File: src/rtl/clk_lock_seq.sv
// Clock-wizard bring-up sequencer: pulses pll_reset, waits for a qualified lock,
// then releases the datapath reset; retries on timeout and re-sequences on lock loss.
module clk_lock_seq #(
  parameter int RST_CYC      = 16,
  parameter int LOCK_TIMEOUT = 1_000_000,
  parameter int STABLE_CYC   = 1024,
  parameter int MAX_RETRY    = 3,
  parameter int LOST_W       = 8
) (
  input  logic                                 clk,
  input  logic                                 rst,
  input  logic                                 locked,
  input  logic                                 restart,
  output logic                                 pll_reset,
  output logic                                 sys_rst_n,
  output logic [2:0]                           state,
  output logic [$clog2(MAX_RETRY+1)-1:0]       retry_cnt,
  output logic [LOST_W-1:0]                    lost_cnt,
  output logic                                 fail
);

  localparam int RW     = $clog2(MAX_RETRY + 1);
  localparam int MAX_AB = (RST_CYC > LOCK_TIMEOUT) ? RST_CYC : LOCK_TIMEOUT;
  localparam int MAX_T  = (MAX_AB > STABLE_CYC) ? MAX_AB : STABLE_CYC;
  localparam int TW     = (MAX_T < 2) ? 1 : $clog2(MAX_T);

  localparam logic [TW-1:0]     RST_LAST    = TW'(RST_CYC - 1);
  localparam logic [TW-1:0]     WAIT_LAST   = TW'(LOCK_TIMEOUT - 1);
  localparam logic [TW-1:0]     STABLE_LAST = TW'(STABLE_CYC - 1);
  localparam logic [RW-1:0]     RETRY_LIMIT = RW'(MAX_RETRY);
  localparam logic [LOST_W-1:0] LOST_MAX    = {LOST_W{1'b1}};

  typedef enum logic [2:0] {
    ST_PLLRST = 3'd0,
    ST_WAIT   = 3'd1,
    ST_STABLE = 3'd2,
    ST_RUN    = 3'd3,
    ST_FAIL   = 3'd4
  } state_t;

  state_t            state_r, state_nxt_s;
  logic [TW-1:0]     timer_r, timer_nxt_s;
  logic [RW-1:0]     retry_r, retry_nxt_s, retry_inc_s;
  logic [LOST_W-1:0] lost_r, lost_nxt_s;
  logic              locked_meta_r, locked_sync_r;

  // Next-state, timer, retry and lock-loss bookkeeping
  always_comb begin
    state_nxt_s = state_r;
    retry_nxt_s = retry_r;
    lost_nxt_s  = lost_r;
    retry_inc_s = retry_r + RW'(1);
    if (restart) begin
      state_nxt_s = ST_PLLRST;
      retry_nxt_s = {RW{1'b0}};
    end else begin
      case (state_r)
        ST_PLLRST: begin
          if (timer_r == RST_LAST) state_nxt_s = ST_WAIT;
          else                     state_nxt_s = ST_PLLRST;
        end
        ST_WAIT: begin
          if (locked_sync_r) begin
            state_nxt_s = ST_STABLE;
          end else if (timer_r == WAIT_LAST) begin
            retry_nxt_s = retry_inc_s;
            // The attempt that reaches the limit parks in FAIL rather than retrying
            if (retry_inc_s == RETRY_LIMIT) state_nxt_s = ST_FAIL;
            else                            state_nxt_s = ST_PLLRST;
          end else begin
            state_nxt_s = ST_WAIT;
          end
        end
        ST_STABLE: begin
          if (!locked_sync_r) begin
            state_nxt_s = ST_WAIT;
          end else if (timer_r == STABLE_LAST) begin
            state_nxt_s = ST_RUN;
            retry_nxt_s = {RW{1'b0}};
          end else begin
            state_nxt_s = ST_STABLE;
          end
        end
        ST_RUN: begin
          if (!locked_sync_r) begin
            state_nxt_s = ST_PLLRST;
            if (lost_r == LOST_MAX) lost_nxt_s = lost_r;
            else                    lost_nxt_s = lost_r + LOST_W'(1);
          end else begin
            state_nxt_s = ST_RUN;
          end
        end
        ST_FAIL: state_nxt_s = ST_FAIL;
        default: state_nxt_s = ST_PLLRST;
      endcase
    end
    // RUN and FAIL have no terminal count, so the timer holds there instead of wrapping
    if (restart || (state_nxt_s != state_r))              timer_nxt_s = {TW{1'b0}};
    else if ((state_r == ST_RUN) || (state_r == ST_FAIL)) timer_nxt_s = timer_r;
    else                                                  timer_nxt_s = timer_r + TW'(1);
  end

  // State, counters, lock synchronizer and registered outputs
  always_ff @(posedge clk) begin
    if (!rst) begin
      state_r       <= ST_PLLRST;
      timer_r       <= {TW{1'b0}};
      retry_r       <= {RW{1'b0}};
      lost_r        <= {LOST_W{1'b0}};
      locked_meta_r <= 1'b0;
      locked_sync_r <= 1'b0;
      pll_reset     <= 1'b1;
      sys_rst_n     <= 1'b0;
      fail          <= 1'b0;
    end else begin
      state_r       <= state_nxt_s;
      timer_r       <= timer_nxt_s;
      retry_r       <= retry_nxt_s;
      lost_r        <= lost_nxt_s;
      locked_meta_r <= locked;
      locked_sync_r <= locked_meta_r;
      pll_reset     <= (state_nxt_s == ST_PLLRST);
      sys_rst_n     <= (state_nxt_s == ST_RUN);
      fail          <= (state_nxt_s == ST_FAIL);
    end
  end

  assign state     = state_r;
  assign retry_cnt = retry_r;
  assign lost_cnt  = lost_r;

endmodule

File: config.mk
export PLATFORM = asap7
export DESIGN_NAME = clk_lock_seq
export DESIGN_NICKNAME = d
export VERILOG_FILES = /design/src/rtl/clk_lock_seq.sv
export SDC_FILE = /design/constraint.sdc
export NUM_CORES = 1
export LEC_CHECK = 0
export BUFFER_PORTS_ARGS = -buffer_cell BUFx4_ASAP7_75t_R
export CORE_ASPECT_RATIO = 0.7
export CORE_UTILIZATION = 59
export CORNER = TC
export DETAILED_ROUTE_END_ITERATION = 8
export MAX_ROUTING_LAYER = M5
export PLACE_DENSITY = 0.81
export SLEW_MARGIN = 10
export SYNTH_ARGS = -nofsm -noshare
export SYNTH_HDL_FRONTEND = slang
export SYNTH_SLANG_ARGS = --single-unit
File: constraint.sdc
# times in ps, capacitances in fF
create_clock -name clk -period 440 [get_ports clk]
set_clock_uncertainty 20 [all_clocks]
set_input_delay 132 -clock clk [delete_from_list [all_inputs] [get_ports clk]]
set_output_delay 132 -clock clk [all_outputs]
set_load 0.5 [all_outputs]
After elaboration in Yosys (flattened, before gate mapping)
Index checks and enable logic that the tools add are counted.

storage, ports and cells
  register bits after elaboration = 38
  input port bits = 4
  output and inout port bits = 16

operators by class
  $add $sub $neg = 3
  eq/ne operators = 16
  mux-type cells = 14
  bitwise gates (word level) = 4
  reductions and logical operators = 9

operators with widths
  kind                     count
  $add A20 B1 Y20 const B  1
  $eq A20 B10 Y1 const B   1
  $eq A20 B20 Y1 const B   1
  $eq A20 B4 Y1 const B    1
  $pmux W3 S5              1
  $mux W2                  6
  $mux W3                  4
  $eq A3 B2 Y1 const B     3
  $add A8 B1 Y8 const B    1
  $eq A8 B8 Y1 const B     1
  $ne A2 B2 Y1 const B     4
  $eq A3 B3 Y1 const B     2
  $logic_not A3 Y1         2
  $reduce_and A5 Y1        1
  $not A1 Y1               4
  $pmux W2 S2              1
  $reduce_and A4 Y1        1
  $reduce_or A2 Y1         2
  $eq A3 B1 Y1 const B     1
  $ne A3 B3 Y1             1
  $add A2 B1 Y2 const B    1
  $eq A2 B2 Y1 const B     1
  $logic_or A1 B1 Y1       2
  $mux W1                  2
  $reduce_bool A2 Y1       1

Longest topological paths before layout
Gate-level depths: netlist (run 1).

  depth in word-level cells = 10
  depth in mapped cells = 8

Least setup slack after synthesis (run 1)
No wires, ideal clock.

  kind = input -> register
  from = in rst
  to = reg timer_r[17]
  data arrival time = 318.0 ps
  slack = 81.8 ps
  stages = 7
  path through = BUFx2 > AND2x2 > OA211x2 > NAND2x1 > AOI211x1 > BUFx2 > AND3x2

on the way
  word-level cells in the longest chain between the ends = 2

RTL lines
  item                               RTL line  source
  from (decl)                        11        input logic rst,
  $not A1 Y1 (no source line)        -
  $reduce_or A2 Y1 (no source line)  -
  to (signal assigned)               107       timer_r <= {TW{1'b0}};
  to (signal assigned)               117       timer_r <= timer_nxt_s;
  to (decl)                          42        logic [TW-1:0] timer_r, timer_nxt_s;

No other way between the ends.
A chain may end at the register's enable or synchronous reset.

==> results of run 1 <==
## per-layer routing
layer | share of wire [%] | global-route usage [%] | wire (um)
M2 | 48 | 18.6 | 226
M3 | 42 | 13.5 | 195
M4 | 6.4 | 2.16 | 30
M5 | 3.2 | 2.09 | 15
M6 | 0 | - | 0
M7 | 0 | - | 0
## sequential cells by signal, indices dropped and copies added, names as in the netlist
| register | flops |
|---|---|
| state | 3 |
| retry_cnt | 2 |
| sys_rst_n | 1 |
| locked_meta_r | 1 |
| lost_cnt | 8 |
| pll_reset | 1 |
| locked_sync_r | 1 |
| timer_r | 20 |
## worst paths after layout
path         slack (ps)          start  cells after the start       endpoint
max                  59       state[2]                      2           fail
min                  30  locked_meta_r                      1  locked_sync_r
max reg2reg          66     timer_r[9]                      6    timer_r[18]
min reg2reg          30  locked_meta_r                      1  locked_sync_r
## critical path: stages (launching register included)
cell and delay, ps:
DFFHQNx1_ASAP7_75t_R 102, INVx1_ASAP7_75t_R 35, BUFx4_ASAP7_75t_R 36
## cell usage in the layout, fill, tap and decap left out, drive strengths merged
master / count
DFFHQN: 37
BUF: 29
AND3: 25
INV: 23
AND2: 21
OR3: 14
OR4: 12
OAI21: 11
XOR2: 11
NAND2: 9
AND4: 8
NOR2: 8
AO21: 7
OR5: 6
OR2: 5
OA21: 5
NOR3: 3
XNOR2: 3
AND5: 2
OA211: 2
AOI21: 2
NAND3: 1
AOI211: 1
AO221: 1
## layout make-up
cell class	instances	area, sq um
sequential	37	10.8
inverter	22	0.977
multi-input combinational	157	16.3
fill	247	14.8
clock buffer	7	0.554
timing repair buffer	22	2.20
tap	42	1.22
clock inverter	1	0.0729
## power by group through the flow
stage                     logic (mW)  registers (mW)  clock network (mW)
final                        0.00500          0.0997              0.0514
after global routing         0.00518          0.0997              0.0545
after CTS                    0.00498          0.0997              0.0521
after detailed placement     0.00496           0.104                   0
after global placement       0.00495           0.104                   0
after floorplan              0.00373           0.104                   0
## logic make-up (layout without fill, tap and decap cells)
| group | count (synthesis) | count (layout) | share of synthesized area, % |
|---|---|---|---|
| XOR/XNOR | 14 | 14 | 7.87 |
| buffers and inverters | 29 | 52 | 5.21 |
| AO/OA/AOI/OAI | 29 | 29 | 11.2 |
| flip-flops | 37 | 37 | 37.8 |
| AND/OR/NAND/NOR | 114 | 114 | 37.9 |
## Yosys cell counts
cell / count
INVx2_ASAP7_75t_R: 1
NOR3x1_ASAP7_75t_R: 3
OA21x2_ASAP7_75t_R: 5
AO21x1_ASAP7_75t_R: 7
OA211x2_ASAP7_75t_R: 2
DFFHQNx1_ASAP7_75t_R: 37
XNOR2x2_ASAP7_75t_R: 3
NAND2x1_ASAP7_75t_R: 9
OR5x1_ASAP7_75t_R: 6
NAND3x1_ASAP7_75t_R: 1
BUFx2_ASAP7_75t_R: 7
AND4x1_ASAP7_75t_R: 8
OR4x1_ASAP7_75t_R: 12
OR2x2_ASAP7_75t_R: 5
AND3x2_ASAP7_75t_R: 2
XOR2x2_ASAP7_75t_R: 11
AOI211x1_ASAP7_75t_R: 1
AOI21x1_ASAP7_75t_R: 2
INVx1_ASAP7_75t_R: 21
AND2x2_ASAP7_75t_R: 21
OAI21x1_ASAP7_75t_R: 11
AND5x1_ASAP7_75t_R: 2
AO221x1_ASAP7_75t_R: 1
NOR2x1_ASAP7_75t_R: 8
OR3x1_ASAP7_75t_R: 14
AND3x1_ASAP7_75t_R: 23
## per-stage QoR
step / hold slack [ps] / utilization (%) / power [mW] / worst slack, ps
finish: 30.4 / 68.5 / 0.156 / 59.5
global route: 32.4 / 68.5 / 0.159 / 49.4
CTS: 30.2 / 68.5 / 0.157 / 58.9
detailed placement: 31.0 / 67.1 / 0.109 / 62.1
global placement: 30.5 / 67.1 / 0.109 / 65.9
floorplan: 28.7 / - / 0.108 / 81.8
==> out/results.ini, run 1 <==
[worst_setup_path]
critPathLaunchType = flip-flop
worst-path-max-fanout = 13
worstSetupPathType = reg -> out
cp.arrival_ps = 229
worst_ep_required_time_ps = 288
end_kind = output port

[floorplan]
initial_utilization_pct = 60.9
number_of_rows_created_at_floorplan = 21
die_area_sq_um = 80.6
floorplan.die.height_um = 7.82
die_width_um = 10.3
num_io_pins = 20
floorplan.core_area_sq_um = 46.8

[clock_network]
tritoncts = built
cts_setup_buffers = 0
h_tree_levels = 2
clk-insertion-delay-late_ps = 53
cts_inserted_buffers = 5
ctsHoldBuffers = 0
clockBufferDepth = 2
cts.reportedPaths.clkPinSlew_ps = 36
clockRootBuffer = BUFx2_ASAP7_75t_R
post_cts.resized_instances = 0
numClockSinks = 37

[sta]
max_slew_margin_pct = 66.1
final.period_utilization_pct = 86.5
finalCriticalPeriod_ps = 381
tns_ps = 0
count_of_final_hold_check_violations = 0
final-max-slew-violation-count = 0
setup_viol = 0
fmax_mhz = 2630
grt_setup_unrepaired = no
max_slew.worst_pin.slew_ps = 108

[drt]
detail_route.wirelength_um = 467
postRouteAntennaNets = 0
remaining_drc_errors = 0
vias = 2001
via_per_inst = 6.95
detailedRoute.firstIterationViolations = 72
dr.pass1.iters = 3
routed_wire_length_per_instance_um = 1.62

[layout]
area.growth.synth_to_final_pct = 12.4
antenna_cells_inserted = 0
fraction_of_layout_cells_with_a_size_suffix_above_1_pct = 32.5
stdcell_area_sq_um = 32.1
final_nets = 249
post_layout_nonfiller_instances = 288

[synthesis]
number_of_flip_flops_and_latches_in_the_synthesized_netlist = 37
synth_seq_area_share_pct = 37.8
postSynthNetCount = 227
yosysTopAreaCell = DFFHQNx1_ASAP7_75t_R
synthCells = 223
synthesis.yosys.warnings = 1
syn_area_sq_um = 28.5
syn-mean-instance-area_sq_um = 0.128
synth.distinct_cells = 26
netlist.area_leader.share_pct = 37.8
top_cells_by_area_synth = DFFHQNx1_ASAP7_75t_R (38%), AND3x1_ASAP7_75t_R (7.1%), AND2x2_ASAP7_75t_R (6.4%), XOR2x2_ASAP7_75t_R (6.2%), OAI21x1_ASAP7_75t_R (4.5%)

[hold_path]
hold_class = reg -> reg

[global_routing]
global_route_wire_length_before_repair_um = 780
grt_remaining_overflow = 0
groute.usage.overall_pct = 9.71
largest_net_degree_at_the_start_of_global_routing = 14
first_global_vias = 1801

[power_and_ir_drop]
p_sw_mw = 0.0360
power.leakage_nw = 32.6
power_frac_clock_pct = 32.9
internal_power_mw = 0.120
pwr-share-seq_pct = 63.9
power.density_cell_area_nw_per_um2 = 4870
power_frac_comb_pct = 3.2
max-vdd-ir-drop_v = 0.00191
switching_share_pct = 23.0

[placed_design]
place_area_sq_um = 31.4
hpwl_um = 359
dp.cells = 280
port_buffer_count = 19
routability_congestion_estimate_from_global_placement = 0.619

[run_status]
status = completed

[flow_run]
timing.max_cap.violations = 0

Power figures use the tool's default switching activity.
==> inputs of run 2 (changes only) <==
CORE_UTILIZATION = 45   (was 59)
PLACE_DENSITY = 0.65   (was 0.81)
==> run 2 against run 1 <==
Against the previous run:
- utilization shrank 15 points
- critical path type is now reg -> reg
- final cell count grew 2.4%
- worst setup slack gained 4.8 ps
- die area grew 24%
- first-iteration DRC count shrank 14%
- register-to-register slack lost 2 ps
- count of clock-buffer cells in the layout is the same
- critical path depth grew 4
- global-route usage shrank 1.7 points
- sequential power is essentially flat
- maximum frequency grew 1.3%
- combinational power is essentially flat
==> out/results.ini, run 2 (synthesis gave the netlist of run 1 again) <==
[run_status]
status = completed  ; unchanged

[clock_network]
post_cts.resized_instances = 0  ; unchanged
numClockSinks = 37  ; unchanged
h_tree_levels = 2  ; unchanged
cts_setup_buffers = 0  ; unchanged
clk-insertion-delay-late_ps = 56  ; was 53 ps
cts.reportedPaths.clkPinSlew_ps = 39  ; was 36 ps
clockRootBuffer = BUFx2_ASAP7_75t_R  ; unchanged
tritoncts = built  ; unchanged
ctsHoldBuffers = 0  ; unchanged
cts_inserted_buffers = 5  ; unchanged
clockBufferDepth = 2  ; unchanged

[layout]
layout.cells.most_common = DFFHQNx1_ASAP7_75t_R  ; unchanged
stdcell_area_sq_um = 32.8  ; was 32.1 sq um
area.growth.synth_to_final_pct = 15.1  ; was 12.4%
registers.top_by_ff_count = timer_r  ; unchanged
number_of_flip_flops_under_the_largest_register_name = 20  ; unchanged
area_of_the_multi_input_gates_sq_um = 16.3  ; unchanged
final_nets = 250  ; was 249
sequential_cell_area_sq_um = 10.8  ; unchanged
final.fill_count = 337  ; was 247
antenna_cells_inserted = 0  ; unchanged
fraction_of_layout_cells_with_a_size_suffix_above_1_pct = 32.8  ; was 32.5%
most-common-layout-cells = DFFHQNx1_ASAP7_75t_R (37), AND3x1_ASAP7_75t_R (23), INVx1_ASAP7_75t_R (21), AND2x2_ASAP7_75t_R (21), BUFx4_ASAP7_75t_R (19)  ; unchanged

[worst_setup_path]
cp_common_cell = OR5x1_ASAP7_75t_R
worstSetupPathType = reg -> reg  ; was reg -> out
end_kind = flip-flop  ; was output port
worst_ep_required_time_ps = 463  ; was 288 ps
cp.arrival_ps = 399  ; was 229 ps
critical_path.cell_chain = OR5x1, OR2x2, OR5x1, OR4x1, XOR2x2, AND3x2  ; was INVx1, BUFx4
worst-path-max-fanout = 6  ; was 13
worst_path_max_delay_cell = DFFHQNx1_ASAP7_75t_R  ; unchanged
critPathLaunchType = flip-flop  ; unchanged
critical-path-max-stage-delay_ps = 73  ; was 102 ps

[sta]
finalCriticalPeriod_ps = 376  ; was 381 ps
count_of_final_hold_check_violations = 0  ; unchanged
fmax_mhz = 2660  ; was 2630 MHz
tns_ps = 0  ; unchanged
setup_viol = 0  ; unchanged
final.period_utilization_pct = 85.4  ; was 86.5%
max_slew.worst_pin.slew_ps = 99.0  ; was 108 ps
max_slew_margin_pct = 69.0  ; was 66.1%
grt_setup_unrepaired = no  ; unchanged
final-max-slew-violation-count = 0  ; unchanged

[drt]
dr.pass1.iters = 4  ; was 3
detailedRoute.firstIterationViolations = 62  ; was 72
via_per_inst = 6.92  ; was 6.95
detail_route.wirelength_um = 499  ; was 467 um
vias = 2041  ; was 2001
postRouteAntennaNets = 0  ; unchanged
routed_wire_length_per_instance_um = 1.69  ; was 1.62 um
remaining_drc_errors = 0  ; unchanged

[hold_path]
hold_class = reg -> reg  ; unchanged

[global_routing]
grt.m3_usage_pct = 10.5  ; was 13.5%
largest_net_degree_at_the_start_of_global_routing = 14  ; unchanged
global_route_wire_length_before_repair_um = 797  ; was 780 um
groute.usage.overall_pct = 8.03  ; was 9.71%
top_usage_layer = M2  ; unchanged
global_route.usage.m4_pct = 1.95  ; was 2.16%
grt_util_m2_pct = 16.1  ; was 18.6%
first_global_vias = 1741  ; was 1801
grt_remaining_overflow = 0  ; unchanged

[floorplan]
die_width_um = 11.5  ; was 10.3 um
number_of_rows_created_at_floorplan = 24  ; was 21
initial_utilization_pct = 46.6  ; was 60.9%
num_io_pins = 20  ; unchanged
floorplan.die.height_um = 8.66  ; was 7.82 um
die_area_sq_um = 99.8  ; was 80.6 sq um
floorplan.core_area_sq_um = 61.2  ; was 46.8 sq um

[power_and_ir_drop]
power.density_cell_area_nw_per_um2 = 5690  ; was 4870 nW/um^2
power.leakage_nw = 33.7  ; was 32.6 nW
max-vdd-ir-drop_v = 0.00206  ; was 0.00191 V

[placed_design]
place_area_sq_um = 31.7  ; was 31.4 sq um
routability_congestion_estimate_from_global_placement = 0.621  ; was 0.619
hpwl_um = 379  ; was 359 um
port_buffer_count = 19  ; unchanged

[flow_run]
timing.max_cap.violations = 0  ; unchanged

==> run 2: changes by cell type in the layout (fill, tap and decap cells not counted), sizes merged <==
cell  previous run  this run
BUF             29        30
==> run 2: layer usage <==
metal	share of wire [%]	wire length, um
M5	2.0	10
M3	43	214
M4	7.0	35
M7	0	0
M6	0	0
M2	48	239
==> run 2: through the flow <==
stage | setup WS (ps) | hold slack [ps] | cells | utilization, % | total power, mW
3_3_place_gp | 66.3 | 30.0 | 287 | 51.8 | 0.109
4_1_cts | 66.7 | 29.9 | 295 | 53.6 | 0.188
2_1_floorplan | 81.8 | 28.7 | 223 | - | 0.108
6_report | 64.3 | 29.5 | 295 | 53.6 | 0.187
5_1_grt | 60.2 | 30.3 | 295 | 53.6 | 0.191
3_5_place_dp | 63.0 | 31.0 | 287 | 51.8 | 0.109
==> run 2: area by class of cell <==
class	count	area share (%)
Clock buffer	7	3.06
Clock inverter	1	0.355
Inverter	22	2.98
Multi-Input combinational cell	157	49.5
Sequential cell	37	32.9
Tap cell	48	4.26
Timing Repair Buffer	23	6.97
==> run 2: final timing paths <==
path / to / slack, ps / startpoint / depth (start not counted)
worst max-delay path: timer_r[18] / 64 / timer_r[9] / 6
worst min-delay path: locked_sync_r / 30 / locked_meta_r / 1
worst max register to register: timer_r[18] / 64 / timer_r[9] / 6
worst min register to register: locked_sync_r / 30 / locked_meta_r / 1
==> run 2: critical path: cells and delay by family, from the launching register on <==
| family | cells | cell delay (ps) |
|---|---|---|
| simple gates | 5 | 235 |
| flops | 1 | 73 |
| xor+xnor | 1 | 34 |
==> run 2: where the power goes <==
part | internal, mW | total, mW | switching (mW)
sequential | 0.0990 | 0.0996 | 0.000632
clock | 0.0451 | 0.0824 | 0.0372
combinational | 0.00220 | 0.00497 | 0.00274
